This design was run with a modified .lib file in place of the original IHP SG13G2 PDK's. Gate delays, capacitances and power were changed (see the excerpt below), so these are not the results of the original IHP SG13G2. The PDK's .lef, .gds and wire RC files are unchanged.

==> src/rtl/decode_stage.sv <==
// rtl/decode_stage.sv - LA32R decode stage with regfile and registered stallable output slot
// Optional same-cycle/stall writeback bypass: DECODE_WB_BYPASS_EN
module decode_stage #(
    parameter int NWB  = 2,
    parameter int XLEN = 32
) (
    input  logic                clk,
    input  logic                rst,
    input  logic                in_valid,
    output logic                in_ready,
    input  logic [31:0]         in_pc,
    input  logic [31:0]         in_inst,
    input  logic                flush,
    output logic                out_valid,
    input  logic                out_ready,
    output logic [31:0]         out_pc,
    output logic [XLEN-1:0]     out_imm,
    output logic [XLEN-1:0]     out_rj,
    output logic [XLEN-1:0]     out_rk,
    output logic [4:0]          out_rd_idx,
    output logic [1:0]          out_exe_type,
    output logic [3:0]          out_exe_op,
    output logic [1:0]          out_mem_rw,
    output logic                out_wb_valid,
    output logic                out_illegal,
    input  logic [NWB-1:0]      wb_we,
    input  logic [5*NWB-1:0]    wb_idx,
    input  logic [XLEN*NWB-1:0] wb_data
);
    localparam logic [1:0] T_ALU = 2'd0, T_MEM = 2'd1, T_BR = 2'd2, T_NONE = 2'd3;

    logic [XLEN-1:0] regs [32];

    logic [1:0]      d_type;
    logic [3:0]      d_op;
    logic [1:0]      d_mem;
    logic            d_wb;
    logic            d_ill;
    logic            use_rd;
    logic [4:0]      d_rd;
    logic [XLEN-1:0] d_imm;
    logic [4:0]      src_j;
    logic [4:0]      src_k;
    logic [XLEN-1:0] cap_rj;
    logic [XLEN-1:0] cap_rk;
    logic            accept;

    assign in_ready = !out_valid || out_ready;
    assign accept   = in_valid && in_ready;

    always_comb begin
        d_type = T_NONE;
        d_op   = 4'd0;
        d_mem  = 2'b00;
        d_wb   = 1'b0;
        d_ill  = 1'b0;
        use_rd = 1'b0;
        d_rd   = in_inst[4:0];
        d_imm  = '0;
        if (in_inst[31:15] == 17'h00020) begin
            d_type = T_ALU;
            d_wb   = 1'b1;
        end else if (in_inst[31:15] == 17'h00022) begin
            d_type = T_ALU;
            d_op   = 4'd1;
            d_wb   = 1'b1;
        end else if (in_inst[31:22] == 10'h00A) begin
            d_type = T_ALU;
            d_wb   = 1'b1;
            d_imm  = {{20{in_inst[21]}}, in_inst[21:10]};
        end else if (in_inst[31:25] == 7'h0A) begin
            d_type = T_ALU;
            d_op   = 4'd2;
            d_wb   = 1'b1;
            d_imm  = {in_inst[24:5], 12'b0};
        end else if (in_inst[31:22] == 10'h0A2) begin
            d_type = T_MEM;
            d_mem  = 2'b01;
            d_wb   = 1'b1;
            d_imm  = {{20{in_inst[21]}}, in_inst[21:10]};
        end else if (in_inst[31:22] == 10'h0A6) begin
            d_type = T_MEM;
            d_op   = 4'd1;
            d_mem  = 2'b10;
            use_rd = 1'b1;
            d_imm  = {{20{in_inst[21]}}, in_inst[21:10]};
        end else if (in_inst[31:26] == 6'h16) begin
            d_type = T_BR;
            use_rd = 1'b1;
            d_imm  = {{14{in_inst[25]}}, in_inst[25:10], 2'b00};
        end else if (in_inst[31:26] == 6'h14) begin
            d_type = T_BR;
            d_op   = 4'd1;
            d_imm  = {{4{in_inst[9]}}, in_inst[9:0], in_inst[25:10], 2'b00};
        end else if (in_inst[31:26] == 6'h15) begin
            d_type = T_BR;
            d_op   = 4'd2;
            d_wb   = 1'b1;
            d_rd   = 5'd1;
            d_imm  = {{4{in_inst[9]}}, in_inst[9:0], in_inst[25:10], 2'b00};
        end else begin
            d_ill  = 1'b1;
        end
        if (d_rd == 5'd0) d_wb = 1'b0;
    end

    assign src_j = in_inst[9:5];
    assign src_k = use_rd ? in_inst[4:0] : in_inst[14:10];

`ifdef DECODE_WB_BYPASS_EN
    logic [4:0]      held_j;
    logic [4:0]      held_k;
    logic [XLEN-1:0] hold_rj;
    logic [XLEN-1:0] hold_rk;

    // Ascending port order lets the highest-numbered matching port win.
    always_comb begin
        cap_rj  = regs[src_j];
        cap_rk  = regs[src_k];
        hold_rj = out_rj;
        hold_rk = out_rk;
        for (int p = 0; p < NWB; p++) begin
            if (wb_we[p] && wb_idx[5*p +: 5] != 5'd0) begin
                if (wb_idx[5*p +: 5] == src_j)  cap_rj  = wb_data[XLEN*p +: XLEN];
                if (wb_idx[5*p +: 5] == src_k)  cap_rk  = wb_data[XLEN*p +: XLEN];
                if (wb_idx[5*p +: 5] == held_j) hold_rj = wb_data[XLEN*p +: XLEN];
                if (wb_idx[5*p +: 5] == held_k) hold_rk = wb_data[XLEN*p +: XLEN];
            end
        end
    end

    always_ff @(posedge clk) begin
        if (rst) begin
            held_j <= 5'd0;
            held_k <= 5'd0;
        end else if (!flush && accept) begin
            held_j <= src_j;
            held_k <= src_k;
        end
    end
`else
    assign cap_rj = regs[src_j];
    assign cap_rk = regs[src_k];
`endif

    // r0 is never written, so its reset value of zero is what every read returns.
    always_ff @(posedge clk) begin
        if (rst) begin
            for (int r = 0; r < 32; r++) regs[r] <= '0;
        end else begin
            for (int p = 0; p < NWB; p++) begin
                if (wb_we[p] && wb_idx[5*p +: 5] != 5'd0)
                    regs[wb_idx[5*p +: 5]] <= wb_data[XLEN*p +: XLEN];
            end
        end
    end

    always_ff @(posedge clk) begin
        if (rst) begin
            out_valid    <= 1'b0;
            out_pc       <= '0;
            out_imm      <= '0;
            out_rj       <= '0;
            out_rk       <= '0;
            out_rd_idx   <= '0;
            out_exe_type <= '0;
            out_exe_op   <= '0;
            out_mem_rw   <= '0;
            out_wb_valid <= 1'b0;
            out_illegal  <= 1'b0;
        end else if (flush) begin
            out_valid    <= 1'b0;
        end else if (accept) begin
            out_valid    <= 1'b1;
            out_pc       <= in_pc;
            out_imm      <= d_imm;
            out_rj       <= cap_rj;
            out_rk       <= cap_rk;
            out_rd_idx   <= d_rd;
            out_exe_type <= d_type;
            out_exe_op   <= d_op;
            out_mem_rw   <= d_mem;
            out_wb_valid <= d_wb;
            out_illegal  <= d_ill;
        end else if (out_ready) begin
            out_valid    <= 1'b0;
        end else begin
`ifdef DECODE_WB_BYPASS_EN
            out_rj       <= hold_rj;
            out_rk       <= hold_rk;
`endif
        end
    end
endmodule

==> config.mk <==
export PLATFORM = ihp-sg13g2
export DESIGN_NAME = decode_stage
export DESIGN_NICKNAME = d
export VERILOG_FILES = /design/src/rtl/decode_stage.sv
export SDC_FILE = /design/constraint.sdc
export NUM_CORES = 2
export LEC_CHECK = 0
export BUFFER_PORTS_ARGS = -buffer_cell sg13g2_buf_2
export CORE_ASPECT_RATIO = 0.9
export CORE_UTILIZATION = 50
export DETAILED_ROUTE_END_ITERATION = 12
export GPL_ROUTABILITY_DRIVEN = 0
export LIB_FILES = /design/modified/sg13g2_stdcell_typ_1p20V_25C.lib
export PLACE_DENSITY = 0.78
export SLEW_MARGIN = 20
export SYNTH_ARGS = -nofsm -noshare
export SYNTH_HDL_FRONTEND = slang
export SYNTH_SLANG_ARGS = --single-unit
==> constraint.sdc <==
create_clock -name clk -period 3.7 [get_ports clk]
set_input_delay 0.74 -clock clk [delete_from_list [all_inputs] [get_ports clk]]
set_output_delay 0.74 -clock clk [all_outputs]
set_load 0.005 [all_outputs]
==> ihp-sg13g2_excerpts/config.mk <==
# Some lines of ihp-sg13g2/config.mk
# The design's config.mk overrides what is set with ?=.
export DONT_USE_CELLS += \
sg13g2_lgcp_1 \
sg13g2_sighold \
sg13g2_slgcp_1 \
sg13g2_dfrbp_2
export CORE_MARGIN ?= 17.5
export PLACE_DENSITY ?= 0.65
export MIN_ROUTING_LAYER    ?= Metal2
export MAX_ROUTING_LAYER    ?= Metal5
==> ihp-sg13g2_excerpts/tech.lef <==
# Some lines of ihp-sg13g2/lef/sg13g2_tech.lef
LAYER Metal2
  TYPE ROUTING ;
  DIRECTION VERTICAL ;
  PITCH 0.48 ;
  WIDTH 0.20 ;
END Metal2
LAYER Metal3
  TYPE ROUTING ;
  DIRECTION HORIZONTAL ;
  PITCH 0.42 ;
  WIDTH 0.20 ;
END Metal3
LAYER Metal4
  TYPE ROUTING ;
  DIRECTION VERTICAL ;
  PITCH 0.48 ;
  WIDTH 0.20 ;
END Metal4
LAYER Metal5
  TYPE ROUTING ;
  DIRECTION HORIZONTAL ;
  PITCH 0.42 ;
  WIDTH 0.20 ;
END Metal5
# Some lines of ihp-sg13g2/lef/sg13g2_stdcell.lef
SITE CoreSite
  CLASS CORE ;
  SIZE 0.48 BY 3.78 ;
END CoreSite
==> ihp-sg13g2_excerpts/setRC.tcl <==
# Some lines of ihp-sg13g2/setRC.tcl
# kohm/um and pF/um, for estimates until the routed wires are extracted.
set_layer_rc -layer Metal2 -resistance 2.53519E-03 -capacitance 1.69121E-04
set_layer_rc -layer Metal3 -resistance 1.54329E-03 -capacitance 1.82832E-04
set_layer_rc -layer Metal4 -resistance 6.31424E-04 -capacitance 1.66454E-04
set_layer_rc -layer Metal5 -resistance 6.84051E-04 -capacitance 8.57431E-05
set_wire_rc -signal -resistance 2.07259E-03 -capacitance 1.73072E-04
set_wire_rc -clock -resistance 2.48603E-03 -capacitance 1.44812E-04
==> ihp-sg13g2_excerpts/modified/cells.lib <==
/* modified .lib (not the original values) */
/* An excerpt, not the whole library; the values are the modified ones that the flow read. It holds,
   for a selection of cell families, the type with the most instances after synthesis. It also
   covers part of the worst setup path after layout. Some of that path's arcs have their delay
   table, with only the index points near the path's slews and loads. Where several tables fit an
   arc's edges, the slowest sets its delay; tables that set no delay on this path are left out.
   Further tables are examples, with their first few index points only. Everything else is left out.
   */
/* /design/modified/sg13g2_stdcell_typ_1p20V_25C.lib (modified) */
library (sg13g2_stdcell_typ_1p20V_25C) {
  delay_model : table_lookup;
  capacitive_load_unit (1,pf);
  leakage_power_unit : "1pW";
  time_unit : "1ns";
  voltage_unit : "1V";
  input_threshold_pct_fall : 50;
  input_threshold_pct_rise : 50;
  nom_voltage : 1.2;
  output_threshold_pct_fall : 50;
  output_threshold_pct_rise : 50;
  slew_lower_threshold_pct_fall : 20;
  slew_lower_threshold_pct_rise : 20;
  slew_upper_threshold_pct_fall : 80;
  slew_upper_threshold_pct_rise : 80;
  power_lut_template (POWER_7x7ds1) {
    variable_1 : input_transition_time;
    variable_2 : total_output_net_capacitance;
  }
  lu_table_template (TIMING_DELAY_7x7ds1) {
    variable_1 : input_net_transition;
    variable_2 : total_output_net_capacitance;
  }
  power_lut_template (passive_POWER_7x1ds1) {
    variable_1 : input_transition_time;
  }
  cell (sg13g2_a21oi_1) {
    area : 9.072;
    cell_leakage_power : 183.163;
    pin (Y) {
      direction : "output";
      function : "!((A1*A2)+B1)";
      max_capacitance : 0.3;
      internal_power () {
        related_pin : "B1";
        rise_power (POWER_7x7ds1) {
          index_1 ("0.0186, 0.0966");
          index_2 ("0.001, 0.0234, 0.039");
          values ( \
            "0.00277802, 0.0033323, 0.00328117", \
            "0.00270439, 0.00302401, 0.00308351" \
          );
        }
      }
    }
    pin (A1) {
      direction : "input";
      capacitance : 0.00286322;
    }
    pin (A2) {
      direction : "input";
      capacitance : 0.00289702;
    }
    pin (B1) {
      direction : "input";
      capacitance : 0.00273438;
    }
  }
  cell (sg13g2_a221oi_1) {
    area : 14.5152;
    pin (Y) {
      direction : "output";
      function : "!((A1*A2)+(B1*B2)+C1)";
      max_capacitance : 0.3;
      timing () {
        related_pin : "A1";
        timing_sense : negative_unate;
        timing_type : combinational;
        when : "(A2 * B1 * !B2 * !C1)";
        cell_rise (TIMING_DELAY_7x7ds1) {
          index_1 ("0.0966, 0.174, 0.3294, 0.6408");
          index_2 ("0.001, 0.0234, 0.039");
          values ( \
            "0.151353, 0.378336, 0.532799", \
            "0.173388, 0.404043, 0.558834", \
            "0.205026, 0.450186, 0.607024", \
            "0.245678, 0.527738, 0.694322" \
          );
        }
      }
    }
    pin (A1) {
      direction : "input";
      capacitance : 0.00281822;
    }
    pin (A2) {
      direction : "input";
      capacitance : 0.00285235;
    }
    pin (B1) {
      direction : "input";
      capacitance : 0.0027783;
    }
    pin (B2) {
      direction : "input";
      capacitance : 0.00286956;
    }
    pin (C1) {
      direction : "input";
      capacitance : 0.0027131;
    }
  }
  cell (sg13g2_and2_1) {
    area : 9.072;
    cell_leakage_power : 132.106;
    pin (X) {
      direction : "output";
      function : "(A*B)";
      max_capacitance : 0.3;
      timing () {
        related_pin : "A";
        timing_sense : positive_unate;
        timing_type : combinational;
        cell_rise (TIMING_DELAY_7x7ds1) {
          index_1 ("0.0186, 0.0966, 0.174");
          index_2 ("0.001, 0.0234, 0.039");
          values ( \
            "0.078894, 0.160748, 0.212754", \
            "0.1172, 0.200212, 0.252128", \
            "0.142337, 0.226332, 0.278517" \
          );
        }
      }
    }
    pin (A) {
      direction : "input";
      capacitance : 0.00266969;
    }
    pin (B) {
      direction : "input";
      capacitance : 0.00266293;
    }
  }
  cell (sg13g2_buf_1) {
    area : 7.2576;
    cell_leakage_power : 189.745;
    pin (X) {
      direction : "output";
      function : "A";
      max_capacitance : 0.3;
    }
    pin (A) {
      direction : "input";
      capacitance : 0.00185598;
    }
  }
  cell (sg13g2_buf_2) {
    area : 9.072;
    pin (X) {
      direction : "output";
      function : "A";
      max_capacitance : 0.6;
      timing () {
        related_pin : "A";
        timing_sense : positive_unate;
        timing_type : combinational;
        cell_rise (TIMING_DELAY_7x7ds1) {
          index_1 ("0.0966, 0.174, 0.3294");
          index_2 ("0.001, 0.0468");
          values ( \
            "0.101924, 0.179548", \
            "0.128329, 0.207568", \
            "0.166543, 0.250392" \
          );
        }
      }
    }
    pin (A) {
      direction : "input";
      capacitance : 0.00214779;
    }
  }
  cell (sg13g2_dfrbpq_1) {
    area : 48.9888;
    cell_leakage_power : 408.413;
    pin (Q) {
      direction : "output";
      function : "IQ";
      max_capacitance : 0.3;
      timing () {
        related_pin : "CLK";
        timing_sense : non_unate;
        timing_type : rising_edge;
        cell_rise (TIMING_DELAY_7x7ds1) {
          index_1 ("0.0186, 0.0966");
          index_2 ("0.001, 0.0234, 0.039");
          values ( \
            "0.261041, 0.369999, 0.442336", \
            "0.323785, 0.433702, 0.506234" \
          );
        }
      }
    }
    pin (CLK) {
      direction : "input";
      capacitance : 0.00335131;
      internal_power () {
        rise_power (passive_POWER_7x1ds1) {
          index_1 ("0.0186, 0.0966, 0.174");
          values ( \
            "0.0115991, 0.0111935, 0.0112212" \
          );
        }
      }
    }
    pin (D) {
      direction : "input";
      capacitance : 0.00171774;
    }
    pin (RESET_B) {
      direction : "input";
      capacitance : 0.00615486;
    }
    ff (IQ,IQN) {
      clear : "RESET_B'";
      clocked_on : "CLK";
      next_state : "D";
    }
  }
  cell (sg13g2_inv_1) {
    area : 5.4432;
    cell_leakage_power : 64.2633;
    pin (Y) {
      direction : "output";
      function : "!(A)";
      max_capacitance : 0.3;
      timing () {
        related_pin : "A";
        timing_sense : negative_unate;
        timing_type : combinational;
        cell_rise (TIMING_DELAY_7x7ds1) {
          index_1 ("0.0186, 0.0966");
          index_2 ("0.001, 0.0234, 0.039");
          values ( \
            "0.0199478, 0.08235, 0.124293", \
            "0.0386384, 0.123558, 0.167172" \
          );
        }
      }
    }
    pin (A) {
      direction : "input";
      capacitance : 0.0031542;
    }
  }
  cell (sg13g2_mux2_1) {
    area : 18.144;
    pin (X) {
      direction : "output";
      function : "(!S*A0)+(S*A1)";
      max_capacitance : 0.3;
      timing () {
        related_pin : "S";
        timing_sense : negative_unate;
        timing_type : combinational;
        when : "(A0 * !A1)";
        cell_fall (TIMING_DELAY_7x7ds1) {
          index_1 ("0.0186, 0.0966");
          index_2 ("0.0234, 0.039");
          values ( \
            "0.331588, 0.390114", \
            "0.385555, 0.444279" \
          );
        }
      }
    }
    pin (A0) {
      direction : "input";
      capacitance : 0.00283616;
    }
    pin (A1) {
      direction : "input";
      capacitance : 0.0029423;
    }
    pin (S) {
      direction : "input";
      capacitance : 0.00515132;
    }
  }
  cell (sg13g2_mux4_1) {
    area : 38.1024;
    cell_leakage_power : 409.178;
    pin (X) {
      direction : "output";
      function : "(A0*(!S0*!S1))+(A1*(S0*!S1))+(A2*(!S0*S1))+(A3*(S0*S1))";
      max_capacitance : 0.3;
      internal_power () {
        related_pin : "S1";
        rise_power (POWER_7x7ds1) {
          index_1 ("0.0186, 0.0966, 0.174");
          index_2 ("0.001, 0.0234, 0.039");
          values ( \
            "0.0111547, 0.0116035, 0.0116721", \
            "0.0115948, 0.0121384, 0.0121741", \
            "0.0120027, 0.0124139, 0.0125219" \
          );
        }
      }
    }
    pin (A0) {
      direction : "input";
      capacitance : 0.00283805;
    }
    pin (A1) {
      direction : "input";
      capacitance : 0.00281493;
    }
    pin (A2) {
      direction : "input";
      capacitance : 0.00283667;
    }
    pin (A3) {
      direction : "input";
      capacitance : 0.00289967;
    }
    pin (S0) {
      direction : "input";
      capacitance : 0.00841376;
    }
    pin (S1) {
      direction : "input";
      capacitance : 0.00511841;
    }
  }
  cell (sg13g2_nand2_1) {
    area : 7.2576;
    cell_leakage_power : 140.555;
    pin (Y) {
      direction : "output";
      function : "!(A*B)";
      max_capacitance : 0.3;
      timing () {
        related_pin : "A";
        timing_sense : negative_unate;
        timing_type : combinational;
        cell_rise (TIMING_DELAY_7x7ds1) {
          index_1 ("0.0186, 0.0966");
          index_2 ("0.001, 0.0234, 0.039");
          values ( \
            "0.0352129, 0.134633, 0.201649", \
            "0.0677437, 0.200745, 0.270151" \
          );
        }
      }
    }
    pin (A) {
      direction : "input";
      capacitance : 0.00288593;
    }
    pin (B) {
      direction : "input";
      capacitance : 0.00297812;
    }
  }
  cell (sg13g2_nor3_1) {
    area : 9.072;
    cell_leakage_power : 91.2807;
    pin (Y) {
      direction : "output";
      function : "!(A+B+C)";
      max_capacitance : 0.3;
    }
    pin (A) {
      direction : "input";
      capacitance : 0.00310131;
    }
    pin (B) {
      direction : "input";
      capacitance : 0.00311293;
    }
    pin (C) {
      direction : "input";
      capacitance : 0.00298572;
    }
  }
  cell (sg13g2_nor3_2) {
    area : 16.3296;
    pin (Y) {
      direction : "output";
      function : "!(A+B+C)";
      max_capacitance : 0.6;
      timing () {
        related_pin : "B";
        timing_sense : negative_unate;
        timing_type : combinational;
        cell_rise (TIMING_DELAY_7x7ds1) {
          index_1 ("0.0186, 0.0966");
          index_2 ("0.001, 0.0468, 0.078");
          values ( \
            "0.0828128, 0.344826, 0.520506", \
            "0.114232, 0.382065, 0.558438" \
          );
        }
      }
    }
    pin (A) {
      direction : "input";
      capacitance : 0.00593248;
    }
    pin (B) {
      direction : "input";
      capacitance : 0.00592435;
    }
    pin (C) {
      direction : "input";
      capacitance : 0.00573901;
    }
  }
  cell (sg13g2_o21ai_1) {
    area : 9.072;
    cell_leakage_power : 158.3;
    pin (Y) {
      direction : "output";
      function : "!((A1+A2)*B1)";
      max_capacitance : 0.3;
      timing () {
        related_pin : "A1";
        timing_sense : negative_unate;
        timing_type : combinational;
        cell_fall (TIMING_DELAY_7x7ds1) {
          index_1 ("0.0966, 0.174, 0.3294");
          index_2 ("0.001, 0.0234");
          values ( \
            "0.102497, 0.247177", \
            "0.12584, 0.288817", \
            "0.156058, 0.356369" \
          );
        }
      }
    }
    pin (A1) {
      direction : "input";
      capacitance : 0.00370871;
    }
    pin (A2) {
      direction : "input";
      capacitance : 0.00367466;
    }
    pin (B1) {
      direction : "input";
      capacitance : 0.00353059;
    }
  }
  cell (sg13g2_or3_1) {
    area : 12.7008;
    cell_leakage_power : 131.677;
    pin (X) {
      direction : "output";
      function : "(A+B+C)";
      max_capacitance : 0.3;
      timing () {
        related_pin : "A";
        timing_sense : positive_unate;
        timing_type : combinational;
        cell_rise (TIMING_DELAY_7x7ds1) {
          index_1 ("0.0186, 0.0966, 0.174");
          index_2 ("0.001, 0.0234");
          values ( \
            "0.0877967, 0.179788", \
            "0.143401, 0.235929", \
            "0.181205, 0.275218" \
          );
        }
      }
    }
    pin (A) {
      direction : "input";
      capacitance : 0.0022051;
    }
    pin (B) {
      direction : "input";
      capacitance : 0.00214849;
    }
    pin (C) {
      direction : "input";
      capacitance : 0.00204262;
    }
  }
  cell (sg13g2_tiehi) {
    area : 7.2576;
    cell_leakage_power : 72.002;
    pin (L_HI) {
      direction : "output";
      function : "1";
    }
  }
}
The following results are with the modified .lib, not the original.
Cells and area after synthesis, for the excerpt's cell types
cells by type
  library cell      number  total area (um2)
  a21oi_1           1,364   12,374.2
  buf_1             1,190   8,636.5
  dfrbpq_1          1,134   55,553.3
  nand2_1           1,054   7,649.5
  nor3_1            1,041   9,444.0
  inv_1             1,031   5,611.9
  o21ai_1           989     8,972.2
  mux4_1            371     14,136.0
  a221oi_1          184     2,670.8
  mux2_1            168     3,048.2
  buf_2             97      880.0
  and2_1            16      145.2
  or3_1             3       38.1
  nor3_2            1       16.3
  tiehi             1       7.3
  other types (21)  849     8,825.7
  all cells         9,493   138,009.1

Slew, load and delay along the final worst setup path
Extracted parasitics: loads include the wires, and delays are computed at the effective capacitance, not at the whole load.

start of the path
  kind = input to register
  input arrival = 0.7400 ns

arc by arc
  library cell  arc      edges         wire delay to the input (ns)  input transition (ns)  fanout  load (pF)  arc delay (ns)  output arrival (ns)
  buf_2         A to X   fall to fall  0.0000                        0.0000                 4       0.0198     0.0843          0.8243
  nor3_2        B to Y   fall to rise  0.0003                        0.0453                 4       0.0202     0.2042          1.0288
  nand3_1       C to Y   rise to fall  0.0003                        0.2013                 2       0.0088     0.2442          1.2732
  o21ai_1       A1 to Y  fall to rise  0.0001                        0.1636                 1       0.0188     0.3432          1.6165
  buf_2         A to X   rise to rise  0.0010                        0.3076                 3       0.0186     0.1930          1.8105
  buf_1         A to X   rise to rise  0.0002                        0.0621                 8       0.0476     0.2196          2.0303
  buf_1         A to X   rise to rise  0.0006                        0.2165                 2       0.0164     0.1723          2.2033
  mux2_1        S to X   rise to fall  0.0002                        0.0846                 4       0.0339     0.4161          2.6196
  buf_2         A to X   fall to fall  0.0007                        0.1967                 4       0.0188     0.1650          2.7852
  nand2_1       A to Y   fall to rise  0.0002                        0.0499                 2       0.0115     0.1013          2.8868
  buf_2         A to X   rise to rise  0.0000                        0.1460                 4       0.0464     0.1954          3.0822
  a221oi_1      C1 to Y  rise to fall  0.0019                        0.1122                 1       0.0041     0.0715          3.1556
  a221oi_1      A1 to Y  fall to rise  0.0000                        0.1153                 1       0.0068     0.2154          3.3710
  o21ai_1       A1 to Y  rise to fall  0.0001                        0.1704                 1       0.0198     0.2605          3.6315
  a221oi_1      A1 to Y  fall to rise  0.0006                        0.2472                 1       0.0034     0.2143          3.8464

at the end point
  arrival time = 3.8464 ns
  required time = 3.8978 ns
  setup slack = 0.0514 ns

The following results are with the modified .lib, not the original.
==> flow_summary_export.csv <==
group,metric,value,unit
setup_path,cp-startpoint,"in_inst[30]",
floorplan,die_h,533,um
clocking,ctsResizeCount,0,
hold_path,hold_path.class,"reg -> reg",
timing,setup_violations,0,
drt,drt-pass1-iter-count,5,
timing,fin_crit,3.65,ns
finish,syn2layout_area_growth,15.6,%
setup_path,r2r_slack,1.06,ns
drt,wirelength,455,mm
finish,final_cell_mix,"buf_1, a21oi_1, dfrbpq_1, tiehi, nand2_1",
drt,routed_via_density,7.08,
logic_synthesis,syn_avg_cell_area,14.5,um2
grt,antenna_found_initial,8,
grt,grt_max_degree,17,
setup_path,critPathRequiredTime,3.90,ns
drt,drt_iter0_drc,10000,
clocking,cts_hold_buf,0,
drt,post-route-drc-count,0,
timing,relSlewSlack,0.645,
drt,via_count,81400,
finish,final_common_cell,"buf_1",
grt,use_metal3,0.300,
run_status,failed_checks,"max-fanout violations",
timing,grt_setup_unrepaired,"false",
clocking,clk-insertion-delay-late,0.48,ns
finish,num-nets-final,11600,
place,io_buffers,287,
setup_path,rr_endpoint,"out_rk[22]$_SDFFE_PP0P_",
power,clockPowerShare,0.406,
floorplan,io_pins,290,
clocking,cts_setup_buffers,0,
logic_synthesis,ys_seq_area_frac,0.403,
timing,tightestPinTransition,0.890,ns
floorplan,tap_cells,0,
flow_run,cap_viol_max_count,0,
grt,grtUsagemetal4,0.0390,
drt,ant_nets,0,
place,place_ws,-0.414,ns
setup_path,critPathArrivalTime,3.85,ns
power,p_int,29.0,mW
timing,hold_viol_final,0,
power,power_density,219,mW/mm2
power,power_leakage,9980,nW
clocking,numCtsBuffers,191,
power,seq_power_share,0.512,
grt,grt_first_pass_wirelength,636,mm
drt,wl_per_cell,39.7,um
setup_path,start_kind,"input port",
timing,slew_violations,0,
power,p_switching,5.91,mW
timing,whs,0.478,ns
grt,use_metal2,0.376,
place,dp_hpwl,361,mm
grt,busiest_layer,"Metal2",
grt,grt_pass1_vias,73400,
clocking,clockBufferDepth,4,
grt,grt-ovfl-total,0,
power,ir_drop,0.0117,V
timing,setup_ws,0.0514,ns
setup_path,crit_type,"in -> reg",
run_status,status,"finished, violations left",
floorplan,rows,131,
timing,drv_fanout,1,
floorplan,dieArea,0.314,mm2
floorplan,start_util,0.504,
timing,finalClockSkew,0.0308,ns
setup_path,endpoint,"out_rk[20]$_SDFFE_PP0P_",
setup_path,critPathMaxFanout,8,
logic_synthesis,ys_ff_latch,1134,
clocking,clk_pin_slew,0.03,ns
setup_path,r2r-start,"out_valid$_SDFFE_PP0P_",
power,pwr-share-comb,0.082,
finish,layout-drive-gt1-share,0.0720,
floorplan,die_w,589,um
clocking,root_buffer,"buf_16",
logic_synthesis,yosysUniqueCellTypes,36,
clocking,cts_tree,"done",
power,p_sw_frac,0.169,
logic_synthesis,netlist_area,0.138,mm2
timing,fin_crit_sh,0.986,
setup_path,end_kind,"register",
clocking,h-tree-depth,5,
floorplan,coreArea,0.274,mm2
setup_path,rr_worst_depth,10,
logic_synthesis,syn_inst,9493,
grt,grt_usage,0.179,
logic_synthesis,yosys_warnings,1,
clocking,numClockSinks,1134,
timing,clock.fmax,274,MHz
[layer usage]
layer | up-vias | routed length (um)
Metal1 | 36300 | -
Metal2 | 37200 | 173000
Metal3 | 7267 | 206000
Metal4 | 605 | 65800
Metal5 | - | 10000
[registers in the layout (all words and copies together), names as in the netlist, 2 cells and up]
| register | count |
|---|---|
| out_rk | 32 |
| out_exe_type | 2 |
| regs | 992 |
| out_rd_idx | 5 |
| out_pc | 32 |
| out_imm | 32 |
| out_mem_rw | 2 |
| out_rj | 32 |
| out_exe_op | 2 |
[kinds of logic (layout without fill, tap and decap cells)]
group | count (synthesis) | count (layout) | synth area share
buf+inv | 2438 | 3290 | 0.128
compound gates | 2656 | 2656 | 0.184
other cells | 2 | 1142 | 0.000105
mux | 541 | 541 | 0.125
simple gates | 2722 | 2722 | 0.161
flops | 1134 | 1134 | 0.403
[cells in the mapped netlist, drive strengths merged]
master / instances / share of area
a21o: 33 / 0.0030
a21oi: 1365 / 0.090
a221oi: 184 / 0.019
a22oi: 85 / 0.0067
and2: 16 / 0.0011
and3: 5 / 0.00046
and4: 3 / 0.00032
buf: 1407 / 0.087
dfrbpq: 1134 / 0.40
inv: 1031 / 0.041
mux2: 170 / 0.022
mux4: 371 / 0.10
nand2: 1055 / 0.056
nand2b: 13 / 0.00085
nand3: 59 / 0.0039
nand3b: 17 / 0.0016
nand4: 26 / 0.0021
nor2: 442 / 0.023
nor2b: 27 / 0.0018
nor3: 1042 / 0.069
nor4: 11 / 0.00087
o21ai: 989 / 0.065
or2: 3 / 0.00020
or3: 3 / 0.00028
tiehi: 1 / 0.000053
tielo: 1 / 0.000053
[critical path, stage by stage]
cell,delay [ns]
buf_2,0.08
nor3_2,0.20
nand3_1,0.24
o21ai_1,0.34
buf_2,0.19
buf_1,0.22
buf_1,0.17
mux2_1,0.42
buf_2,0.16
nand2_1,0.10
buf_2,0.20
a221oi_1,0.07
a221oi_1,0.22
o21ai_1,0.26
a221oi_1,0.21
[through the flow]
| stage | cell area [um2] | utilization | total power, mW | cells | TNS (ns) |
|---|---|---|---|---|---|
| after floorplan | 146000 | - | 20.0 | 10600 | 0 |
| after global placement | 150000 | 0.548 | 20.7 | 11300 | -6.40 |
| after detailed placement | 150000 | 0.548 | 20.8 | 11300 | -8.62 |
| after CTS | 160000 | 0.582 | 34.6 | 11500 | 0 |
| after global routing | 160000 | 0.582 | 35.4 | 11500 | 0 |
| final | 160000 | 0.582 | 34.9 | 11500 | 0 |
[how the worst min path moves through the flow]
| stage | start | to | cells past startpoint |
|---|---|---|---|
| after detailed placement | out_pc[11]$_SDFFE_PP0P_ | out_pc[11]$_SDFFE_PP0P_ | 2 |
| after floorplan | out_mem_rw[0]$_SDFFE_PP0P_ | out_mem_rw[0]$_SDFFE_PP0P_ | 2 |
| after global routing | flush | out_valid$_SDFFE_PP0P_ | 2 |
| final | out_pc[20]$_SDFFE_PP0P_ | out_pc[20]$_SDFFE_PP0P_ | 2 |
| after CTS | flush | out_valid$_SDFFE_PP0P_ | 2 |
| after global placement | out_pc[15]$_SDFFE_PP0P_ | out_pc[15]$_SDFFE_PP0P_ | 2 |
[power by group through the flow]
stage               Combinational (mW)  Clock (mW)  Sequential [mW]
floorplan                         2.04           0             18.0
global route                      2.98        14.5             17.9
CTS                               2.75        14.0             17.9
finish                            2.87        14.2             17.9
global placement                  2.70           0             18.0
detailed placement                2.74           0             18.0
[layout make-up]
cell class / instances / area (um2)
tie cells: 1136 / 8240
inverters: 1031 / 5610
multi-input cells: 5919 / 64800
diodes: 6 / 32.7
repair buffers: 2053 / 16000
clock buffers: 206 / 9320
flip-flops and latches: 1134 / 55600
fillers: 14200 / 115000
(Power assumes the default switching activity.)
